[src/rtl/scaler_pkg.sv]
// Shared constants, divider state type and width helpers for the horizontal scaler control path.
// Pure declarations: no latency or backpressure.
package scaler_pkg;

  localparam int STEP_W       = 16;
  localparam int WIDTH_W      = 13;
  localparam int PIXEL_STEP   = 1024;
  localparam int STEP_MIN     = 256;
  localparam int STEP_MAX     = 16384;
  localparam int STEP_DEFAULT = 1024;

  typedef enum logic [1:0] {
    D_IDLE,
    D_RUN,
    D_DONE
  } div_state_t;

  // Numerator width for in_width*PIXEL_STEP + step - 1, with one guard bit.
  function automatic int num_w(input int width_w, input int pixel_step);
    return width_w + $clog2(pixel_step) + 1;
  endfunction

endpackage

[src/rtl/scaler_width_div.sv]
// Restoring divider: out_width = ceil(width*PIXEL_STEP/step), saturated; NUM_W+1 cycles from start to done.
// No backpressure: a start in any state restarts with new operands, clr_i drops the result-valid flag.
module scaler_width_div #(
  parameter int STEP_W     = scaler_pkg::STEP_W,
  parameter int WIDTH_W    = scaler_pkg::WIDTH_W,
  parameter int PIXEL_STEP = scaler_pkg::PIXEL_STEP
) (
  input  logic               clk,
  input  logic               rst,
  input  logic               start_i,
  input  logic               clr_i,
  input  logic [WIDTH_W-1:0] width_i,
  input  logic [STEP_W-1:0]  step_i,
  output logic               busy_o,
  output logic               done_o,
  output logic [WIDTH_W-1:0] quo_o
);
  import scaler_pkg::*;

  localparam int NUM_W = num_w(WIDTH_W, PIXEL_STEP);
  localparam int CNT_W = $clog2(NUM_W + 1);
  localparam logic [WIDTH_W-1:0] QMAX = '1;

  div_state_t        state;
  logic [NUM_W-1:0]  num_q;
  logic [NUM_W-1:0]  quo_q;
  logic [STEP_W-1:0] den_q;
  logic [STEP_W-1:0] rem_q;
  logic [CNT_W-1:0]  cnt_q;
  logic [NUM_W-1:0]  num_init;
  logic [STEP_W:0]   rem_sh;
  logic [STEP_W:0]   rem_sub;
  logic              ge;
  logic [WIDTH_W-1:0] quo_sat;

  // Adding step-1 before dividing turns the truncating quotient into a ceiling.
  assign num_init = NUM_W'(width_i) * NUM_W'(PIXEL_STEP) + NUM_W'(step_i) - NUM_W'(1);
  assign rem_sh   = {rem_q, num_q[NUM_W-1]};
  assign rem_sub  = rem_sh - {1'b0, den_q};
  assign ge       = (rem_sh >= {1'b0, den_q});
  assign quo_sat  = (|quo_q[NUM_W-1:WIDTH_W]) ? QMAX : quo_q[WIDTH_W-1:0];
  assign busy_o   = (state != D_IDLE);

  always_ff @(posedge clk) begin
    if (rst) begin
      state  <= D_IDLE;
      num_q  <= '0;
      quo_q  <= '0;
      den_q  <= '0;
      rem_q  <= '0;
      cnt_q  <= '0;
      quo_o  <= '0;
      done_o <= 1'b0;
    end else begin
      if (start_i) begin
        num_q  <= num_init;
        den_q  <= step_i;
        quo_q  <= '0;
        rem_q  <= '0;
        cnt_q  <= '0;
        done_o <= 1'b0;
        state  <= D_RUN;
      end else begin
        case (state)
          D_RUN: begin
            num_q <= num_q << 1;
            quo_q <= {quo_q[NUM_W-2:0], ge};
            rem_q <= ge ? rem_sub[STEP_W-1:0] : rem_sh[STEP_W-1:0];
            cnt_q <= cnt_q + 1'b1;
            if (cnt_q == CNT_W'(NUM_W - 1)) state <= D_DONE;
          end
          D_DONE: begin
            quo_o  <= quo_sat;
            done_o <= 1'b1;
            state  <= D_IDLE;
          end
          default: state <= D_IDLE;
        endcase
      end
      if (clr_i) done_o <= 1'b0;
    end
  end

endmodule

[src/rtl/scaler_h_ctrl.sv]
// Shadows range-checked step writes, applies them at frame start, measures line width and derives output width.
// Step applied 1 cycle after the vs rise; width_vld 26 cycles after the first hs; no backpressure, last write wins.
module scaler_h_ctrl #(
  parameter int PIXEL_STEP   = scaler_pkg::PIXEL_STEP,
  parameter int STEP_W       = scaler_pkg::STEP_W,
  parameter int WIDTH_W      = scaler_pkg::WIDTH_W,
  parameter int STEP_MIN     = scaler_pkg::STEP_MIN,
  parameter int STEP_MAX     = scaler_pkg::STEP_MAX,
  parameter int STEP_DEFAULT = scaler_pkg::STEP_DEFAULT
) (
  input  logic               clk,
  input  logic               rst,
  input  logic [STEP_W-1:0]  cfg_step_i,
  input  logic               cfg_wr_i,
  output logic               cfg_busy_o,
  output logic               cfg_err_o,
  input  logic               vs_i,
  input  logic               hs_i,
  input  logic               de_i,
  output logic [STEP_W-1:0]  scale_step_h,
  output logic               step_upd_o,
  output logic [WIDTH_W-1:0] in_width_o,
  output logic [WIDTH_W-1:0] out_width_o,
  output logic               width_vld_o,
  output logic               line_err_o
);
  import scaler_pkg::*;

  logic [STEP_W-1:0]  shadow_q;
  logic               pending_q;
  logic               vs_q;
  logic               frame_start;
  logic               wr_ok;
  logic [WIDTH_W-1:0] cnt_q;
  logic [WIDTH_W-1:0] cnt_inc;
  logic [WIDTH_W-1:0] line_cnt;
  logic               pix;
  logic               first_seen_q;
  logic               first_q;
  logic               div_start;
  logic               div_busy;
  logic               div_done;

  assign frame_start = vs_i & ~vs_q;
  assign wr_ok       = (cfg_step_i >= STEP_W'(STEP_MIN)) && (cfg_step_i <= STEP_W'(STEP_MAX));
  assign cfg_busy_o  = pending_q;

  // Step shadow: a write on the frame-start cycle lands after the old shadow is applied.
  always_ff @(posedge clk) begin
    if (rst) begin
      shadow_q     <= STEP_W'(STEP_DEFAULT);
      pending_q    <= 1'b0;
      scale_step_h <= STEP_W'(STEP_DEFAULT);
      step_upd_o   <= 1'b0;
      cfg_err_o    <= 1'b0;
      vs_q         <= 1'b0;
    end else begin
      vs_q       <= vs_i;
      step_upd_o <= 1'b0;
      if (frame_start && pending_q) begin
        scale_step_h <= shadow_q;
        step_upd_o   <= 1'b1;
        pending_q    <= 1'b0;
      end
      if (cfg_wr_i) begin
        if (wr_ok) begin
          shadow_q  <= cfg_step_i;
          pending_q <= 1'b1;
          cfg_err_o <= 1'b0;
        end else begin
          cfg_err_o <= 1'b1;
        end
      end
    end
  end

  assign pix      = de_i & vs_i;
  assign cnt_inc  = (cnt_q == '1) ? cnt_q : cnt_q + 1'b1;
  assign line_cnt = pix ? cnt_inc : cnt_q;

  always_ff @(posedge clk) begin
    if (rst) begin
      cnt_q        <= '0;
      in_width_o   <= '0;
      first_seen_q <= 1'b0;
      first_q      <= 1'b0;
      line_err_o   <= 1'b0;
    end else begin
      first_q <= 1'b0;
      if (hs_i) cnt_q <= '0;
      else if (pix) cnt_q <= cnt_inc;
      if (frame_start) begin
        first_seen_q <= 1'b0;
        line_err_o   <= 1'b0;
      end else if (hs_i && (line_cnt != '0)) begin
        if (!first_seen_q) begin
          in_width_o   <= line_cnt;
          first_seen_q <= 1'b1;
          first_q      <= 1'b1;
        end else if (line_cnt != in_width_o) begin
          line_err_o <= 1'b1;
        end
      end
    end
  end

  // Recompute on the first measured line, or when a new step lands and a width is already known.
  assign div_start = first_q | (step_upd_o & (in_width_o != '0));

  scaler_width_div #(
    .STEP_W    (STEP_W),
    .WIDTH_W   (WIDTH_W),
    .PIXEL_STEP(PIXEL_STEP)
  ) u_div (
    .clk    (clk),
    .rst    (rst),
    .start_i(div_start),
    .clr_i  (frame_start),
    .width_i(in_width_o),
    .step_i (scale_step_h),
    .busy_o (div_busy),
    .done_o (div_done),
    .quo_o  (out_width_o)
  );

  assign width_vld_o = div_done & ~div_busy;

endmodule

[config.mk]
export PLATFORM = ihp-sg13g2
export DESIGN_NAME = scaler_h_ctrl
export DESIGN_NICKNAME = d
export VERILOG_FILES = /design/src/rtl/scaler_pkg.sv /design/src/rtl/scaler_width_div.sv /design/src/rtl/scaler_h_ctrl.sv
export SDC_FILE = /design/constraint.sdc
export NUM_CORES = 1
export LEC_CHECK = 0
export BUFFER_PORTS_ARGS = -buffer_cell sg13g2_buf_2
export CAP_MARGIN = 10
export CORE_ASPECT_RATIO = 1.2
export CORE_UTILIZATION = 30
export DETAILED_ROUTE_END_ITERATION = 8
export GPL_ROUTABILITY_DRIVEN = 0
export SLEW_MARGIN = 0
export SYNTH_ARGS = -nofsm -noshare
export SYNTH_HDL_FRONTEND = slang
export SYNTH_SLANG_ARGS = --single-unit
[constraint.sdc]
create_clock -name clk -period 2.6 [get_ports clk]
set_input_delay 0.26 -clock clk [delete_from_list [all_inputs] [get_ports clk]]
set_output_delay 0.26 -clock clk [all_outputs]
set_load 0.05 [all_outputs]
==> key figures, run 1 <==
Die
  – Number of cell rows: 69
  – I/O pin count: 69
  – Core box area: 0.0575 mm2
  – Well tap count: 0
  – Starting Density: 0.306
  – Chip height: 300 um
  – Area of the die: 0.0769 mm2
  – Chip width: 256 um

Route
  – Antenna Nets Post-Route: 0
  – Post-detailed-route via-to-cell ratio: 5.63
  – Final Routed Wirelength: 31.0 mm
  – Routed length on Metal3: between 10 and 15 mm
  – Number of detailed-route iterations in the first pass: 4
  – Total via count in the routed design: 8123
  – Metal4 routed WL: 1.07 mm
  – Initial DRC count: 480
  – Post-detailed-route wirelength per cell: ~21 um
  – Number of DRC violations after detailed routing: 0
  – Wire length on Metal2: 17.4 mm

Clock network
  – Cell at the root of the clock tree: buf_8
  – Number of buffers on the longest clock path: 3
  – Hold buffer count at CTS: 0
  – PostCTS Resize Cnt: 0
  – H-tree levels: 5
  – Number of CTS-inserted buffers: 49
  – Clock transition at the register clock pins on the worst setup and hold paths after CTS: around 0.030 ns
  – TritonCTS clock tree: built
  – Post-CTS Setup Bufs: 0
  – Total number of clock tree sinks: 166
  – Clock Latency Late Sink: between 0.3 and 0.4 ns

Power and ir drop
  – Total power after layout: 6.50 mW
  – Pleak: approximately 2400 nW
  – Power density over cell area: 317 mW/mm2
  – Worst vdd rail ir drop: 12.8 mV

Critical path
  – CP Max Fanout: 7
  – Critical path endpoint category: flip-flop
  – Required time of the critical path: 2.83 ns
  – Setup crit start kind: flip-flop
  – Arrival time of data at the critical path endpoint: 2.43 ns
  – Critical path class: flip-flop to flip-flop
  – Setup slack, reg-to-reg: 0.41 ns

Place
  – HPWL after DPL: about 24 mm
  – Cell count after placement: 1387
  – Area after DPL: 0.0190 mm2
  – Worst slack at placement: 0.356 ns
  – Port-buffer cells: 68

Timing
  – Slew at the pin with the worst max-slew slack: 0.336 ns
  – Worst setup skew after layout: 0.00954 ns
  – Number of max-fanout violations in the final report: 1
  – Worst setup slack after layout: 0.405 ns
  – Total count of hold-check failures in the final report: 0
  – Fmax: 456 MHz
  – Final Cycle Share: 0.844
  – Max-slew violations: 0
  – RSZ-0062 raised after global routing: false
  – Setup Viol. Count Final: 0
  – Relative max-transition margin: 0.866
  – Min Clock Period, post-route: approximately 2.2 ns
  – Final sum of negative setup slack: 0 ns
  – Worst Hold Margin: 0.0618 ns

Layout
  – Share of cells above drive strength 1: 0.0936
  – Commonest cells after routing, fill and taps aside: 195 x nand2_1, 166 x dfrbpq_1, 166 x tiehi
  – Count of placed standard cells in the final layout, fillers left out: 1442
  – Final Net Count: 1460
  – Area taken by multi-input logic gates: roughly 0.0081 mm2
  – Design Area, Final: 0.0205 mm2
  – Sequential cell area: 0.00813 mm2
  – Most common cell after layout, fill and taps aside: nand2_1
  – Final-layout fill cell count: around 3700
  – Number of diodes added for antenna fixing: 0
  – Post-layout util: 0.357
  – Area growth syn-to-layout: 16.6%

GRT
  – First-pass GRT wire length: 50.8 mm
  – Pin count of the biggest net entering global routing: 17
  – Routing usage on Metal4: 0.00118
  – Metal2 track utilization from global routing: 0.144
  – Initial antenna violation count: 0
  – Grt Metal3 use: 0.0793
  – Most used routing layer in global routing: Metal2
  – Global-route congestion overflow total: 0
  – Number of global-route vias before repair: roughly 8000
  – Total GRT Usage: 0.0545

Outcome
  – Outcome: finished with violations
  – Failing checks: fanout limit

Synth
  – Primary FF master, synth: dfrbpq_1
  – Share of the synthesized area in compound gates (AO/OA/AOI/OAI): 0.137
  – Xor-xnor portion of the synthesized cell area: 0.0528
  – Post-synthesis simple-gate area fraction: 0.252
  – Synth Warn #: 1
  – Post-synthesis area per instance: between 10 and 15 um2
  – FF+latch count, synth: 166
  – Number of distinct standard cells referenced by the synthesized netlist: 39
  – Main combinational cell family by area after synthesis: simple AND/OR/NAND/NOR gates
  – Post-synthesis instance total: between 1000 and 1500
  – Part of the Yosys area used for sequential elements: 0.462
  – Multiplexer area fraction after synthesis: 0.0196
  – Synthesized cell area: 0.0176 mm2

Run
  – Max capacitance violation total: 0

Hold path
  – HP Class: input pin to flip-flop
[cell type report]
cell class	count	share of cell area
multi-input cells	848	0.395
flip-flops and latches	166	0.396
clock buffers	49	0.0733
inverters	56	0.0149
clock inverters	6	0.00159
repair buffers	151	0.0596
tie cells	166	0.0587
[synth_stat cells, types with 8 or more instances]
cell type    n  share of area
a21o_1       8         0.0058
a21oi_1    148          0.076
a221oi_1    21          0.017
a22oi_1      9         0.0056
and2_1      22          0.011
and3_1       8         0.0058
buf_1       76          0.031
buf_2       13         0.0067
buf_4        9         0.0074
buf_8        8          0.011
dfrbpq_1   166           0.46
inv_1       56          0.017
mux2_1      19          0.020
nand2_1    195          0.080
nand2b_1    41          0.021
nand3_1     43          0.022
nand4_1     16         0.0099
nor2_1      82          0.034
nor2b_1     25          0.013
nor3_1      31          0.016
nor4_1      11         0.0068
o21ai_1     59          0.030
or2_1       13         0.0067
or4_1        9         0.0074
xnor2_1     39          0.032
xor2_1      25          0.021
[power by group]
part	switching [mW]	internal [mW]
clock network	0.843	1.83
registers	0.0221	3.51
logic	0.192	0.101
total	1.06	5.44
[routing by layer]
metal   vias up  part of all wire
Metal1     4423                 -
Metal4        0             0.035
Metal2     3553              0.56
Metal3      147              0.40
Metal5        -                 0
[worst max-delay path: stages (launching register included)]
cell	delay, ns
dfrbpq_1	0.24
nand3_1	0.26
nor3_2	0.21
nand3_1	0.19
mux2_1	0.22
nand4_1	0.13
o21ai_1	0.18
nand3b_1	0.16
buf_1	0.15
buf_1	0.16
nand2_1	0.08
a21oi_1	0.09
[cell families after synthesis]
| family | after synthesis |
|---|---|
| buf+inv | 163 |
| other cells | 1 |
| flops | 166 |
| compound gates | 247 |
| mux | 19 |
| simple gates | 518 |
| xor+xnor | 64 |
[state kept, by name (all words and copies together), names as in the netlist, 2 cells and up]
name / cells
cnt_q: 13
in_width_o: 13
scale_step_h: 16
shadow_q: 16
u_div.cnt_q: 5
u_div.den_q: 16
u_div.num_q: 24
u_div.quo_o: 13
u_div.quo_q: 24
u_div.rem_q: 16
u_div.state: 2
[worst paths after layout]
kind	start	end	cells past startpoint
setup / recovery	cnt_q[2]	in_width_o[0]	11
hold / removal	cfg_step_i[11]	shadow_q[11]	3
setup reg to reg	cnt_q[2]	in_width_o[0]	11
hold reg to reg	shadow_q[15]	shadow_q[15]	2
(Power assumes the default switching activity.)
==> run 2: changes to the inputs <==
--- a/config.mk
+++ b/config.mk
@@ -5,6 +5,7 @@
 export SDC_FILE = /design/constraint.sdc
 export NUM_CORES = 1
 export LEC_CHECK = 0
+export ABC_AREA = 1
 export BUFFER_PORTS_ARGS = -buffer_cell sg13g2_buf_2
 export CAP_MARGIN = 10
 export CORE_ASPECT_RATIO = 1.2
==> constraint.sdc (replaced) <==
create_clock -name clk -period 2.22 [get_ports clk]
set_input_delay 0.222 -clock clk [delete_from_list [all_inputs] [get_ports clk]]
set_output_delay 0.222 -clock clk [all_outputs]
set_load 0.05 [all_outputs]
==> run 2 against run 1 <==
Net effect:
- the run still ends with fanout limit unresolved
- via count decreased by 4.9%
- worst setup slack got worse by 0.25 ns
- synthesized cell count decreased by 5.3%
- sequential cell count unchanged
- wire length decreased by 1.4%
- clock skew increased by 0.00064 ns
- non-clock buffer count increased by 21
- first-iteration DRC count decreased by 17%
- global-route usage increased by 0.11 points
- die area decreased by 5.9%
- largest cell class unchanged
- largest power group unchanged
==> key figures, run 2 <==
Layout
  – Largest registers in the final layout: u_div.num_q: 24 flops, u_div.quo_q: 24 flops
  – Commonest cells after routing, fill and taps aside: 169 x nand2_1, 166 x tiehi, 164 x dfrbpq_1
  – Post-layout util: 0.371 (+0.0142)
  – Share of cells above drive strength 1: 0.128 (+0.0340)
  – Number of diodes added for antenna fixing: 0 (unchanged)
  – Most common cell after layout, fill and taps aside: nand2_1
  – Area growth syn-to-layout: 22.2%
  – Final Net Count: 1468 (+0.55%)
  – Final-layout fill cell count: 3504 (-6.3%)

Critical path
  – Crit-path cells: inv_1 > nand2_2 > nor2_2 > nand2_2 > nor2_2 > nand2_2 > nor2_2 > nand2b_2 > nor2_2 > nor2_2 > inv_2 > o21ai_1 > nand2_2 > nand2_2 > nand2_2 > nand2_2 > nand2_2 > nand2_2 > inv_1 > nor3_1 > a21oi_2 > nor2b_1 > o21ai_1 > o21ai_1
  – Cell with the most instances on the worst path: nand2_2
  – Required time of the critical path: 2.44 ns (-0.39 ns)
  – Slowest cell on the critical path: dfrbpq_1
  – Kind of cell adding the most delay to the critical path: simple AND/OR/NAND/NOR gates
  – Critical path class: flip-flop to flip-flop
  – Setup crit start kind: flip-flop
  – Arrival time of data at the critical path endpoint: 2.28 ns (-0.15 ns)
  – Slowest cell delay on critical path: 0.23 ns (-0.03 ns)
  – Buf+Inv Stages, Crit Path: 3 (+1)
  – Critical path endpoint category: flip-flop
  – CP Max Fanout: 4 (-3)

Synth
  – Portion of synthesized cell area occupied by the leading cell type: 0.496 (+0.0335)
  – Part of the Yosys area used for sequential elements: 0.496 (+0.0335)
  – Cell taking the most area after synthesis: dfrbpq_1
  – Post-synthesis area per instance: 14.7 um2 (-1.6%)
  – Most instantiated library cell after synthesis: nand2_1
  – Post-synthesis instance total: 1116 (-5.3%)
  – Primary FF master, synth: dfrbpq_1
  – Synthesized cell area: 0.0164 mm2 (-6.8%)
  – Largest cells by area after synthesis: dfrbpq_1 50%, nand2_1 7.5%, a21oi_1 7.2%
  – Synth Warn #: 1 (unchanged)
  – Number of distinct standard cells referenced by the synthesized netlist: 37 (-5.1%)
  – FF+latch count, synth: 166 (unchanged)
  – Synth top cells by count: 169 x nand2_1, 166 x dfrbpq_1, 131 x a21oi_1

Run
  – Max capacitance violation total: 0 (unchanged)

Route
  – Total via count in the routed design: 7723 (-4.9%)
  – Antenna Nets Post-Route: 0 (unchanged)
  – Number of detailed-route iterations in the first pass: 5 (+1)
  – Number of DRC violations after detailed routing: 0 (unchanged)
  – Final Routed Wirelength: 30.5 mm (-1.4%)
  – Post-detailed-route wirelength per cell: 21.0 um (-2.0%)
  – Post-detailed-route via-to-cell ratio: 5.33 (-5.4%)
  – Initial DRC count: 399 (-17%)

Timing
  – Slew at the pin with the worst max-slew slack: 0.425 ns (+0.0882 ns)
  – Setup Viol. Count Final: 0 (unchanged)
  – Worst setup slack after layout: 0.156 ns (-0.249 ns)
  – Min Clock Period, post-route: 2.06 ns (-0.131 ns)
  – Fmax: 485 MHz (+6.3%)
  – RSZ-0062 raised after global routing: true
  – Worst setup skew after layout: 0.0102 ns (+0.000641 ns)
  – Worst Hold Margin: 0.0237 ns (-0.0382 ns)
  – Number of max-fanout violations in the final report: 1 (unchanged)
  – Final Cycle Share: 0.930 (+0.0855)
  – Total count of hold-check failures in the final report: 0 (unchanged)
  – Relative max-transition margin: 0.831 (-0.0352)
  – Max-slew violations: 0 (unchanged)

GRT
  – Global-route congestion overflow total: 0 (unchanged)
  – First-pass GRT wire length: 47.7 mm (-6.2%)
  – Total GRT Usage: 0.0556 (+0.00108)
  – Initial antenna violation count: 0 (unchanged)
  – Number of global-route vias before repair: 7692 (-5.7%)
  – Pin count of the biggest net entering global routing: 17 (unchanged)

Outcome
  – Failing checks: fanout limit
  – Outcome: finished with violations

Clock network
  – Cell at the root of the clock tree: buf_8
  – TritonCTS clock tree: built
  – Total number of clock tree sinks: 166 (unchanged)
  – H-tree levels: 5 (unchanged)
  – Clock Latency Late Sink: 0.38 ns (about the same)
  – Number of buffers on the longest clock path: 3 (unchanged)
  – Number of CTS-inserted buffers: 49 (unchanged)
  – Clock transition at the register clock pins on the worst setup and hold paths after CTS: 0.03 ns (about the same)

Power and ir drop
  – Pleak: 2210 nW (-7.8%)
  – Power density over cell area: 408 mW/mm2 (+29%)
  – Worst vdd rail ir drop: 8.03 mV (-37%)
  – Total power after layout: 8.17 mW (+26%)

Die
  – Chip width: 248 um (-3.0%)
  – Starting Density: 0.304 (-0.00226)
  – Chip height: 291 um (-3.0%)
  – I/O pin count: 69 (unchanged)
  – Well tap count: 0 (unchanged)
  – Number of cell rows: 67 (-2.9%)
  – Core box area: 0.0540 mm2 (-6.1%)
  – Area of the die: 0.0723 mm2 (-5.9%)

Place
  – Port-buffer cells: 68 (unchanged)
  – HPWL after DPL: 23.8 mm (-1.5%)
  – Worst slack at placement: 0.116 ns (-0.240 ns)

Hold path
  – HP Class: input pin to flip-flop
## run 2: changes by cell type in the layout (fill, tap and decap cells not counted), moves of 20 or more
cell	delta
nand2_1	-26
nand2_2	+22
nand2b_1	-26
inv_1	+68
and2_1	-20
o21ai_1	+71
## run 2: stage by stage
step / TNS [ns] / cell area [um2] / instances
after global routing: -0.0369 / 20000 / 1450
after detailed placement: 0 / 18300 / 1374
after CTS: 0 / 19900 / 1431
final: 0 / 20000 / 1450
after global placement: 0 / 18300 / 1374
after floorplan: 0 / 17600 / 1281
## run 2: power by group
part	total [mW]	internal, mW	switching (mW)
registers	4.21	4.16	0.0496
clock network	3.13	2.14	0.984
logic	0.827	0.310	0.517
## run 2: worst paths after layout
path | slack, ns | cells after the start | endpoint | from
worst max-delay path | 0.16 | 24 | u_div.num_q[23] | scale_step_h[2]
worst min-delay path | 0.02 | 3 | shadow_q[11] | cfg_step_i[11]
worst max register to register | 0.16 | 24 | u_div.num_q[23] | scale_step_h[2]
worst min register to register | 0.28 | 2 | shadow_q[15] | shadow_q[15]
## run 2: cell type report
cell class	instances	area, um2	share of cell area
tie cells	166	1200	0.0601
repair buffers	172	1460	0.0726
inverters	130	733	0.0366
multi-input cells	761	6970	0.348
clock buffers	49	1500	0.0751
flip-flops and latches	166	8140	0.406
clock inverters	6	32.7	0.00163
## run 2: timing repair
| action | 4_1_cts | 5_1_grt |
|---|---|---|
| hold buffers | 2 | 1 |
| gates resized for setup | 0 | 5 |
| endpoints found under the setup margin | 0 | 19 |
| setup buffers | 0 | 18 |
| hold endpoints to repair | 2 | 1 |
## run 2: logic make-up after synthesis
| kind of cell | share of synthesized area |
|---|---|
| and+or+nand+nor | 0.217 |
| AOI/OAI and AO/OA | 0.164 |
| buffers and inverters | 0.0792 |
| DFF | 0.496 |
| xor gates and xnor gates | 0.0434 |
| other | 0.000443 |
## run 2: layer usage
| metal | global-route usage | vias to the layer above | share of wire | routed length, um |
|---|---|---|---|---|
| Metal5 | 0 | - | 0 | 0 |
| Metal1 | - | 4263 | - | - |
| Metal4 | 0 | 0 | 0.024 | 739 |
| Metal2 | 0.142 | 3345 | 0.56 | 17000 |
| Metal3 | 0.0858 | 115 | 0.42 | 12800 |
## run 2: worst reg2reg max path, stage by stage (launching register included)
cell	delay, ns
dfrbpq_1	0.23
inv_1	0.08
nand2_2	0.07
nor2_2	0.10
nand2_2	0.08
nor2_2	0.09
nand2_2	0.08
nor2_2	0.10
nand2b_2	0.08
nor2_2	0.09
nor2_2	0.06
inv_2	0.04
o21ai_1	0.10
nand2_2	0.05
nand2_2	0.06
nand2_2	0.04
nand2_2	0.06
nand2_2	0.04
nand2_2	0.08
inv_1	0.05
nor3_1	0.04
a21oi_2	0.07
nor2b_1	0.04
o21ai_1	0.05
o21ai_1	0.14
==> run 3: changes to the inputs <==
==> constraint.sdc (replaced) <==
create_clock -name clk -period 1.68 [get_ports clk]
set_input_delay 0.168 -clock clk [delete_from_list [all_inputs] [get_ports clk]]
set_output_delay 0.168 -clock clk [all_outputs]
set_load 0.05 [all_outputs]
==> run 3 against run 2 <==
Net effect:
- register-to-register slack lost 0.43 ns
- fmax grew 5.6%
- wire length increased by 10%
- the flow finishes with violations (fanout limit, setup timing)
- global-route usage is 0.68 points higher
==> key figures, run 3 (same netlist as run 2, synthesis figures left out) <==
GRT
  – Number of global-route vias before repair: 8452 (+9.9%)
  – Initial antenna violation count: 0 (unchanged)
  – Total GRT Usage: 0.0624 (+0.00678)
  – Pin count of the biggest net entering global routing: 17 (unchanged)
  – First-pass GRT wire length: 53.7 mm (+13%)
  – Global-route congestion overflow total: 0 (unchanged)

Critical path
  – Buf+Inv Stages, Crit Path: 12 (+9)
  – Arrival time of data at the critical path endpoint: 2.20 ns (-0.08 ns)
  – Cell with the most instances on the worst path: buf_1
  – Required time of the critical path: 1.93 ns (-0.51 ns)
  – Critical path endpoint category: flip-flop
  – Critical path class: flip-flop to flip-flop
  – Crit-path cells: inv_2 > nor2_2 > o21ai_1 > nand2_2 > nand2_2 > nand2_2 > nand3_1 > nand3_1 > buf_1 > buf_1 > buf_2 > buf_1 > buf_1 > buf_1 > buf_1 > buf_1 > buf_1 > buf_1 > buf_1 > nand2_2 > o21ai_1 > a21oi_1 > nor2_1
  – Kind of cell adding the most delay to the critical path: buffers and inverters
  – Setup crit start kind: flip-flop
  – CP Max Fanout: 3 (-1)
  – Slowest cell on the critical path: dfrbpq_1
  – Slowest cell delay on critical path: 0.18 ns (-0.05 ns)

Timing
  – Min Clock Period, post-route: 1.95 ns (-0.110 ns)
  – Total count of hold-check failures in the final report: 0 (unchanged)
  – Number of max-fanout violations in the final report: 1 (unchanged)
  – Max-slew violations: 0 (unchanged)
  – Final sum of negative setup slack: -6.03 ns (-6.03 ns)
  – Slew at the pin with the worst max-slew slack: 0.335 ns (-0.0894 ns)
  – Final Cycle Share: 1.16 (+0.233)
  – Relative max-transition margin: 0.866 (+0.0357)
  – Worst Hold Margin: 0.0707 ns (+0.0471 ns)
  – Fmax: 512 MHz (+5.6%)
  – RSZ-0062 raised after global routing: true
  – Worst setup slack after layout: -0.274 ns (-0.430 ns)
  – Setup Viol. Count Final: 38 (+38)
  – Worst setup skew after layout: 0.00956 ns (-0.000618 ns)

Power and ir drop
  – Power density over cell area: 514 mW/mm2 (+26%)
  – Worst vdd rail ir drop: 5.97 mV (-26%)
  – Pleak: 2110 nW (-4.4%)
  – Total power after layout: 11.3 mW (+38%)

Die
  – Core box area: 0.0540 mm2 (unchanged)
  – Number of cell rows: 67 (unchanged)
  – Chip width: 248 um (unchanged)
  – Starting Density: 0.304 (unchanged)
  – Chip height: 291 um (unchanged)
  – Well tap count: 0 (unchanged)
  – I/O pin count: 69 (unchanged)
  – Area of the die: 0.0723 mm2 (unchanged)

Layout
  – Most common cell after layout, fill and taps aside: buf_1
  – Share of cells above drive strength 1: 0.165 (+0.0377)
  – Sequential cell area: 0.00815 mm2 (+0.13%)
  – Largest registers in the final layout: u_div.num_q: 24 flops, u_div.quo_q: 24 flops
  – Post-layout util: 0.408 (+0.0367)
  – Number of diodes added for antenna fixing: 0 (unchanged)
  – Final-layout fill cell count: 3408 (-2.7%)
  – Commonest cells after routing, fill and taps aside: 237 x buf_1, 166 x tiehi, 158 x dfrbpq_1
  – Area growth syn-to-layout: 34.3%
  – Area taken by multi-input logic gates: 0.00720 mm2 (+3.2%)
  – Final Net Count: 1650 (+12%)
  – Count of placed standard cells in the final layout, fillers left out: 1634 (+13%)
  – Design Area, Final: 0.0220 mm2 (+9.9%)

Route
  – Antenna Nets Post-Route: 0 (unchanged)
  – Final Routed Wirelength: 33.7 mm (+10%)
  – Total via count in the routed design: 8499 (+10%)
  – Post-detailed-route via-to-cell ratio: 5.20 (-2.3%)
  – Post-detailed-route wirelength per cell: 20.6 um (-2.0%)
  – Number of DRC violations after detailed routing: 0 (unchanged)
  – Initial DRC count: 433 (+8.5%)
  – Number of detailed-route iterations in the first pass: 5 (unchanged)

Clock network
  – Clock Latency Late Sink: 0.38 ns (about the same)
  – Clock transition at the register clock pins on the worst setup and hold paths after CTS: 0.03 ns (about the same)
  – TritonCTS clock tree: built
  – Cell at the root of the clock tree: buf_8
  – Total number of clock tree sinks: 166 (unchanged)
  – Number of buffers on the longest clock path: 3 (unchanged)
  – H-tree levels: 5 (unchanged)
  – Number of CTS-inserted buffers: 49 (unchanged)

Place
  – Area after DPL: 0.0193 mm2 (+5.4%)
  – HPWL after DPL: 25.2 mm (+5.9%)
  – Port-buffer cells: 68 (unchanged)
  – Worst slack at placement: -0.255 ns (-0.371 ns)
  – Cell count after placement: 1497 (+9.0%)

Hold path
  – HP Class: input pin to flip-flop

Outcome
  – Failing checks: fanout limit, setup timing
  – Outcome: finished with violations

Run
  – Max capacitance violation total: 0 (unchanged)
run 3: path summary, 6_finish.rpt:
check / from / endpoint / slack [ns] / cells after the start
worst min-delay path: hs_i / first_seen_q / 0.07 / 4
worst max register to register: u_div.den_q[1] / u_div.rem_q[5] / -0.27 / 23
worst max-delay path: u_div.den_q[1] / u_div.rem_q[5] / -0.27 / 23
worst min register to register: cfg_err_o / cfg_err_o / 0.29 / 2
run 3: final cells by class:
class | instances | share of cell area
Sequential cell | 166 | 0.370
Tie cell | 166 | 0.0547
Clock buffer | 51 | 0.0690
Clock inverter | 6 | 0.00148
Inverter | 130 | 0.0348
Timing Repair Buffer | 354 | 0.143
Multi-Input combinational cell | 761 | 0.327
run 3: worst reg2reg max path, stage by stage, from the launching register on:
cell	delay, ns
dfrbpq_1	0.18
inv_2	0.04
nor2_2	0.07
o21ai_1	0.11
nand2_2	0.05
nand2_2	0.06
nand2_2	0.04
nand3_1	0.12
nand3_1	0.09
buf_1	0.08
buf_1	0.08
buf_2	0.07
buf_1	0.06
buf_1	0.09
buf_1	0.08
buf_1	0.07
buf_1	0.07
buf_1	0.08
buf_1	0.07
buf_1	0.07
nand2_2	0.05
o21ai_1	0.09
a21oi_1	0.05
nor2_1	0.06
run 3: routing by layer:
metal | vias to the layer above | part of all wire | wire [um] | global-route usage
Metal1 | 4653 | - | - | -
Metal3 | 180 | 0.39 | 13000 | 0.0886
Metal4 | 0 | 0.038 | 1290 | 0.00215
Metal2 | 3666 | 0.58 | 19400 | 0.167
Metal5 | - | 0 | 0 | 0
run 3: power by group:
group | internal [mW] | switching (mW)
clock | 2.85 | 1.31
sequential | 5.50 | 0.0463
combinational | 0.728 | 0.876
run 3: what timing repair did:
item                                    4_1_cts  5_1_grt
hold buffers                                 19        0
endpoints found under the setup margin       41      105
pin swaps                                    24       22
hold endpoints to repair                     21        0
resized for setup                            45       42
setup buffers                                57       15
